`src/rtl/hsaf_pkg.sv`:
```
// Shared sizing, phase lengths and state encoding for the HSAF-LMS
// time-multiplexed sequencer.
package hsaf_pkg;

   localparam int unsigned L_ORD      = 32;
   localparam int unsigned Q_ORD      = 4;
   localparam int unsigned Q          = 13;
   localparam int unsigned SPAN_WIDTH = $clog2(Q + Q_ORD);
   localparam int unsigned AW         = $clog2(L_ORD);

   localparam int unsigned SPLINE_LEN = Q_ORD;
   localparam int unsigned LIN_LEN    = L_ORD;
   localparam int unsigned TOTAL_LAT  = 2 * Q_ORD + 2 * L_ORD + 3;

   typedef enum logic [3:0] {
      INIT,
      IDLE,
      SPLINE,
      TAPWR,
      LIN,
      ERR,
      WUPD,
      QUPD,
      DONE
   } state_t;

endpackage

```
`src/rtl/hsaf_circ_addr.sv`:
```
// Circular tap addressing: newest-first walk back from the write head,
// wrapping modulo the tap RAM depth.
module hsaf_circ_addr
   import hsaf_pkg::*;
(
   input  logic [AW-1:0] head,
   input  logic [AW-1:0] offset,
   output logic [AW-1:0] addr_c
);

   // AW-bit subtraction wraps naturally because L_ORD is a power of two
   assign addr_c = head - offset;

endmodule

```
`src/rtl/hsaf_tdm_sequencer.sv`:
```
// Control FSM for the HSAF-LMS datapath: sequences spline interpolation,
// tap write, linear FIR, error latch and both weight updates per sample.
module hsaf_tdm_sequencer
   import hsaf_pkg::*;
(
   input  logic                  clk,
   input  logic                  reset,
   input  logic                  in_valid,
   output logic                  in_ready,
   input  logic [SPAN_WIDTH-1:0] span_ind,
   output logic                  out_valid,
   input  logic                  out_ready,
   output logic                  mac_clr,
   output logic                  mac_en,
   output logic                  mac_src,
   output logic [AW-1:0]         tap_addr,
   output logic                  tap_we,
   output logic [AW-1:0]         coef_addr,
   output logic                  w_we,
   output logic [SPAN_WIDTH-1:0] qw_addr,
   output logic                  qw_we,
   output logic [1:0]            u_idx,
   output logic                  err_latch,
   output logic                  init_mode,
   output logic                  span_sat
);

   localparam logic [AW-1:0]         SPLINE_LAST = AW'(SPLINE_LEN - 1);
   localparam logic [AW-1:0]         LIN_LAST    = AW'(LIN_LEN - 1);
   localparam logic [AW:0]           QRAM_DEPTH  = (AW + 1)'(Q + Q_ORD);
   localparam logic [SPAN_WIDTH-1:0] SPAN_MAX    = SPAN_WIDTH'(Q);

   state_t                  state, state_d;
   logic [AW-1:0]           cnt, cnt_d;
   logic [AW-1:0]           head, head_d;
   logic [AW-1:0]           head_inc;
   logic [AW-1:0]           circ_addr;
   logic [SPAN_WIDTH-1:0]   sp, sp_d;
   logic [SPAN_WIDTH-1:0]   qw_span_addr;
   logic                    span_sat_d;

   assign head_inc     = head + AW'(1);
   assign qw_span_addr = sp + SPAN_WIDTH'(cnt);

   hsaf_circ_addr u_circ_addr (
      .head   (head),
      .offset (cnt),
      .addr_c (circ_addr)
   );

   always_ff @(posedge clk) begin
      if (reset) begin
         state    <= INIT;
         cnt      <= '0;
         head     <= '0;
         sp       <= '0;
         span_sat <= 1'b0;
      end else begin
         state    <= state_d;
         cnt      <= cnt_d;
         head     <= head_d;
         sp       <= sp_d;
         span_sat <= span_sat_d;
      end
   end

   // Strobes are held low for as long as reset is asserted
   always_comb begin
      state_d    = state;
      cnt_d      = cnt + AW'(1);
      head_d     = head;
      sp_d       = sp;
      span_sat_d = 1'b0;
      in_ready   = 1'b0;
      out_valid  = 1'b0;
      mac_clr    = 1'b0;
      mac_en     = 1'b0;
      mac_src    = 1'b0;
      tap_addr   = '0;
      tap_we     = 1'b0;
      coef_addr  = '0;
      w_we       = 1'b0;
      qw_addr    = '0;
      qw_we      = 1'b0;
      u_idx      = '0;
      err_latch  = 1'b0;
      init_mode  = 1'b0;

      if (!reset) begin
         unique case (state)
            INIT: begin
               init_mode = 1'b1;
               tap_we    = 1'b1;
               w_we      = 1'b1;
               tap_addr  = cnt;
               coef_addr = cnt;
               if ({1'b0, cnt} < QRAM_DEPTH) begin
                  qw_we   = 1'b1;
                  qw_addr = SPAN_WIDTH'(cnt);
               end
               if (cnt == LIN_LAST) begin
                  state_d = IDLE;
                  cnt_d   = '0;
               end
            end
            IDLE: begin
               in_ready = 1'b1;
               cnt_d    = '0;
               if (in_valid) begin
                  state_d    = SPLINE;
                  sp_d       = (span_ind > SPAN_MAX) ? SPAN_MAX : span_ind;
                  span_sat_d = (span_ind > SPAN_MAX);
               end
            end
            SPLINE: begin
               mac_en  = 1'b1;
               mac_clr = (cnt == '0);
               qw_addr = qw_span_addr;
               u_idx   = 2'(cnt);
               if (cnt == SPLINE_LAST) begin
                  state_d = TAPWR;
                  cnt_d   = '0;
               end
            end
            TAPWR: begin
               tap_we   = 1'b1;
               tap_addr = head_inc;
               head_d   = head_inc;
               state_d  = LIN;
               cnt_d    = '0;
            end
            LIN: begin
               mac_src   = 1'b1;
               mac_en    = 1'b1;
               mac_clr   = (cnt == '0);
               tap_addr  = circ_addr;
               coef_addr = cnt;
               if (cnt == LIN_LAST) begin
                  state_d = ERR;
                  cnt_d   = '0;
               end
            end
            ERR: begin
               err_latch = 1'b1;
               state_d   = WUPD;
               cnt_d     = '0;
            end
            WUPD: begin
               w_we      = 1'b1;
               tap_addr  = circ_addr;
               coef_addr = cnt;
               if (cnt == LIN_LAST) begin
                  state_d = QUPD;
                  cnt_d   = '0;
               end
            end
            QUPD: begin
               qw_we   = 1'b1;
               qw_addr = qw_span_addr;
               u_idx   = 2'(cnt);
               if (cnt == SPLINE_LAST) begin
                  state_d = DONE;
                  cnt_d   = '0;
               end
            end
            DONE: begin
               out_valid = 1'b1;
               cnt_d     = '0;
               if (out_ready) begin
                  state_d = IDLE;
               end
            end
            default: begin
               state_d = INIT;
               cnt_d   = '0;
            end
         endcase
      end
   end

endmodule

```
`config.mk`:
```
export PLATFORM = ihp-sg13g2
export DESIGN_NAME = hsaf_tdm_sequencer
export DESIGN_NICKNAME = d
export VERILOG_FILES = /design/src/rtl/hsaf_pkg.sv /design/src/rtl/hsaf_circ_addr.sv /design/src/rtl/hsaf_tdm_sequencer.sv
export SDC_FILE = /design/constraint.sdc
export NUM_CORES = 1
export LEC_CHECK = 0
export ABC_AREA = 0
export BUFFER_PORTS_ARGS = -buffer_cell sg13g2_buf_2
export CORE_UTILIZATION = 35
export DETAILED_ROUTE_END_ITERATION = 12
export PLACE_DENSITY = 0.54
export SLEW_MARGIN = 20
export SYNTH_ARGS = -nofsm -noshare
export SYNTH_HDL_FRONTEND = slang
export SYNTH_SLANG_ARGS = --single-unit
```
`constraint.sdc`:
```
create_clock -name clk -period 1.9 [get_ports clk]
set_input_delay 0.475 -clock clk [delete_from_list [all_inputs] [get_ports clk]]
set_output_delay 0.475 -clock clk [all_outputs]
set_load 0.01 [all_outputs]
```
---- Word-level counts from Yosys, hierarchy flattened ----
Index checks and enable logic that the tools add are counted.
word-level totals
  word-level logic and storage cells ...... 83
  input port bits ......................... 9
  output and inout port bits .............. 28
  register bits ........................... 20
operators by class
  magnitude comparators ................... 2
  reductions and logical operators ........ 11
  equal/unequal tests ..................... 17
  add/subtract/negate cells ............... 4
  bitwise operators ....................... 2
  muxes and demuxes ....................... 42
operators by type and width
  operator                                                                         count
  5-bit 2-to-1 mux                                                                 8
  4-bit one-hot mux with 9 select lines                                            1
  4-bit 2-to-1 mux                                                                 7
  1-bit 2-to-1 mux                                                                 20
  5-bit one-hot mux with 2 select lines                                            2
  4-bit by 3-bit == test with 1-bit output, second input constant                  4
  5-bit one-hot mux with 3 select lines                                            1
  2-bit inequality test, second input constant                                     7
  5-bit by 1-bit adder with 5-bit output, second input constant                    2
  2-bit OR reduction                                                               5
  4-bit by 2-bit == test with 1-bit output, second input constant                  2
  7-bit AND reduction                                                              1
  3-bit OR reduction                                                               2
  5-bit adder                                                                      1
  5-bit by 2-bit == test with 1-bit output, second input constant                  1
  5-bit == test, second input constant                                             1
  5-bit by 4-bit greater-than comparator with 1-bit output, second input constant  1
  5-bit logical NOT                                                                1
  5-bit < comparator, second input constant                                        1
  5-bit subtractor                                                                 1
  4-bit by 1-bit == test with 1-bit output, second input constant                  1
  4-bit == test, second input constant                                             1
  4-bit logical NOT                                                                1
  2-bit 2-to-1 mux                                                                 2
  other kinds (3)                                                                  4

---- Longest topological paths before layout ----
  depth in word-level cells ............... 4
  gate-level depth with buffers ........... 7
  depth with buffers taken out ............ 5

---- Hierarchy ----
A second synthesis with hierarchy kept.
second synthesis, totals
  cells, all modules ...................... 249
  area, all modules ....................... 3198.2 um2
by module, submodules not included
  module              times used  cells each  area each (um2)
  hsaf_tdm_sequencer  1           222         2909.8
  hsaf_circ_addr      1           27          288.4

---- Worst setup path before layout ----
OpenSTA, ideal clock, no wires.
  kind .................................... in2out
  start ................................... input port reset
  end ..................................... output port qw_addr[4]
  buffers on the path ..................... 1
  arrival time ............................ 1.176 ns
  data required time ...................... 1.425 ns
  path slack .............................. 0.249 ns
  stages .................................. 6
  cell sequence ........................... buf_2 inv_1 nand3_1 nor4_1 or4_1 a21o_1
between the ends
  longest elaborated chain between the ends .. 1
RTL lines
  element           line                      RTL
  start, declared   hsaf_tdm_sequencer.sv:7   input logic reset,
  5-bit 2-to-1 mux  hsaf_tdm_sequencer.sv:89  if (!reset) begin
  end, declared     hsaf_tdm_sequencer.sv:20  output logic [SPAN_WIDTH-1:0] qw_addr,
Every way passes these cells.

---- Final worst setup path ----
  start ................................... register state[0]
  end ..................................... output port qw_addr[3]
between the ends
  longest elaborated chain between the ends .. 4
RTL lines
  element                                                                                               line                      RTL
  start, declared                                                                                       hsaf_tdm_sequencer.sv:33  state_t state, state_d;
  start signal, assigned                                                                                hsaf_tdm_sequencer.sv:59  state <= state_d;
  4-bit by 3-bit == test with 1-bit output or 4-bit by 2-bit == test with 1-bit output (tied branches)  hsaf_tdm_sequencer.sv:90  unique case (state)
  2-bit OR reduction (no source line)                                                                   n/a
  5-bit one-hot mux with 2 select lines (*)                                                             hsaf_tdm_sequencer.sv:90
  5-bit 2-to-1 mux (*)                                                                                  hsaf_tdm_sequencer.sv:89
Every way passes the cells marked *; elsewhere a longest branch is shown, timed or not.

==> results.txt <==
- At the end of routability-driven placement, the weighted congestion stood at 0.495.
- Share of cells above drive strength 1: 15.6%
- Pwr per Cell Area: 322 nW/um^2
- After layout, the design draws a total of 0.00122 W.
- Kind of end point of the critical path: output port
- Final setup violation count: 0
- Antenna diode count: 0
- At the worst endpoint, the required time is 1.42 ns.
- Initial Util: 35.7%
- Placement row count: 25
- Overall via count from detail_route: 1,778
- Hold/Removal Path Class: reg2reg
- From synthesis to final layout, the design area changed by 17.8%.
- Sw power: 0.000361 W
* TritonCTS clock tree: done
- Sequential area share after synthesis: 28.9%
* Relative contribution of the clock network to total power: 16.4%
- After detailed routing, the number of remaining DRC violations is 0.
- From left edge to right edge, the die measures 131 microns.
- Final Critical Period: 1.77 ns
- After technology mapping, the gate count stands at 252.
- Clock-pin slew was measured on the worst setup and hold paths at 0.05 ns.
* Final antenna-violating net count: 0
- Buffer levels on the longest clock path: 2
- After synthesis, the cell types taking the most area are dfrbpq_1 29%, xnor2_1 7.6%, nor2_1 6.1%.
- H-tree Lvls: 2
* Maximum number of pins on one net before global-route repair: 9
* Setup TNS: 0 ns
- During placement, the flow inserted port buffers numbering 36.
- Dividing the final minimum period by the clock period gives 93.1%.
- The clock net in this run drives a total of 19 sinks.
* Largest area contributor in the netlist: dfrbpq_1
* Number of clock buffers inserted by TritonCTS: 5
* DIE HEIGHT: 131 microns
- The wire-length estimate of the detail-placed layout is 5.64 mm.
- Final Hold Violating Endpoints: 0
* Core outline area: 9030 sq um
- After synthesis, the largest area contributor takes up 28.9% of total cell area.
- After detailed routing, the average wire length per cell comes to 21.6 microns.
- In this run, flip-flops and latches consume 50.5% of the power.
- For this run, the post-layout net count is 331.
* Pre-antenna DRT Iters: 4
* Critical path fanouts, max: 8
- Vias in the first global route: 1,894
* Clock root cell: buf_4
- The run finished with clean final reports.
* Clock skew: 0.00593 ns
* Initial antenna violation count: 0
* Number of buffers inserted for hold repair after clock tree synthesis: 0
- N_taps: 0
- Flop and latch count out of synthesis: 19
* Global-route wire length before repair: 11.5 mm
- IO Count: 37
- Synthesized area per cell: 12.8 sq um
* Total Die Area: 17,200 sq um
* Portion of total power attributed to combinational logic: 33.1%
- The worst pin sits at a relative slew slack of 84.1%.
- Static timing analysis puts the maximum clock frequency at 565 MHz.
* YS warnings: 1
- Peak supply drop: 1650 uV
* First-iteration detailed-routing DRC count: 83
- Worst slew pin tran: 0.399 ns
* Number of buffers added for setup after CTS: 0
- The routed design has 6.94 mm of wire.
- Leakage power: 331 nW
* Number of vias per cell after detailed routing: 5.54
* Launching element type of the critical path: flop
- Crit path arrival time: 1.29 ns
* # Max-Cap Violations: 0
- On the final layout, the worst hold slack is 0.364 ns.
- In this run switching power makes up 29.5% of total power.
- Final-report max-slew violation count: 0
* Clock latency of the later-clocked register in the worst-skew pair: 0.19 ns
* Cell Area, Synth: 3230 sq um
- The critical path is of the reg2out type.
- Global routing used 5.87% of the available tracks across all layers.
* Setup repair after global routing missed its margin: false
- After synthesis, the netlist uses 31 different library cells.
- The internal power of the cells totals 0.000862 W.
* Global-route congestion overflow total: 0
- The number of max-fanout violations in the final report is 0.
- For this run, the leading register cell type out of synthesis is dfrbpq_1.
## synthesized netlist by cell type, drive strengths merged, types with 3 or more instances
master,count
nor2,27
buf,19
dfrbpq,19
nand2,18
xnor2,17
and2,15
nor3,15
inv,12
o21ai,12
a21oi,11
nand3,11
nor2b,11
a22oi,10
nand2b,9
xor2,7
a21o,6
or2,5
or4,5
a221oi,4
nand4,4
mux2,3
nand3b,3
nor4,3
## stage by stage
stage | setup slack (ns) | cell area [sq um] | util (%) | cells
floorplan | 0.249 | 3360 | - | 270
global placement | 0.198 | 3700 | 41.0 | 315
detailed placement | 0.189 | 3700 | 41.0 | 315
CTS | 0.0305 | 3780 | 41.9 | 321
global route | 0.00684 | 3800 | 42.1 | 321
finish | 0.131 | 3800 | 42.1 | 321
## flip-flops by register name (all words and copies together) (netlist names)
signal	flops
head	5
span_sat	1
state	4
sp	4
cnt	5
## cells by family after synthesis
kind of cell	synth area share [%]
flip-flops	28.9
buffers and inverters	7.76
multiplexers	1.69
other	0.225
AO/OA/AOI/OAI	14.2
AND/OR/NAND/NOR	36.5
XOR/XNOR	10.8
## worst max-delay path, cell delays in order, from the launching register on
cell and delay, ns:
dfrbpq_2 0.22, buf_2 0.12, xor2_1 0.12, nor3_1 0.14, buf_2 0.14, nand3_1 0.09, a21o_1 0.13, nand4_1 0.04
buf_2 0.09
## routing by layer
metal   GRT usage [%]  vias to the layer above  wire length, microns
Metal2           14.6                      783                  3750
Metal3           9.50                        2                  3180
Metal4              0                        0                     5
Metal5              0                        -                     0
Metal1              -                      993                     -
## cells in the final DEF (no fill, tap or decap), types with 7 or more instances in the layout
master    count
o21ai_1      12
nand3_1      11
buf_2        40
inv_1        13
nand2b_1      9
buf_1        23
nand2_1      18
a22oi_1      10
and2_1       14
tiehi        19
dfrbpq_1     18
xor2_1        7
xnor2_1      17
a21oi_1      10
nor2_1       26
nor3_1       15
nor2b_1      11
## repair_timing
action                     4_1_cts  5_1_grt
pin swaps                        0        0
gates resized for setup          1        8
setup endpoints to repair        1        8
## worst paths after layout
path | start | end | slack (ns) | cells after the start
min reg2reg | state[0] | state[0] | 0.36 | 2
min | state[0] | state[0] | 0.36 | 2
max | state[0] | qw_addr[3] | 0.13 | 8
max reg2reg | cnt[0] | state[2] | 0.42 | 6
## final cells by class
class | instances | area, sq um
clock inverters | 1 | 5.44
clock buffers | 5 | 72.6
tie cells | 19 | 138
fillers | 616 | 5230
inverters | 12 | 65.3
repair buffers | 64 | 544
flip-flops and latches | 19 | 933
multi-input cells | 201 | 2040
## power groups by stage
| stage | logic (W) | registers, W | clock network, W |
|---|---|---|---|
| floorplan | 0.000305 | 0.000610 | 0 |
| global placement | 0.000403 | 0.000624 | 0 |
| detailed placement | 0.000403 | 0.000624 | 0 |
| CTS | 0.000405 | 0.000617 | 0.000210 |
| global route | 0.000457 | 0.000623 | 0.000231 |
| finish | 0.000404 | 0.000618 | 0.000201 |
Power figures use the tool's default switching activity.
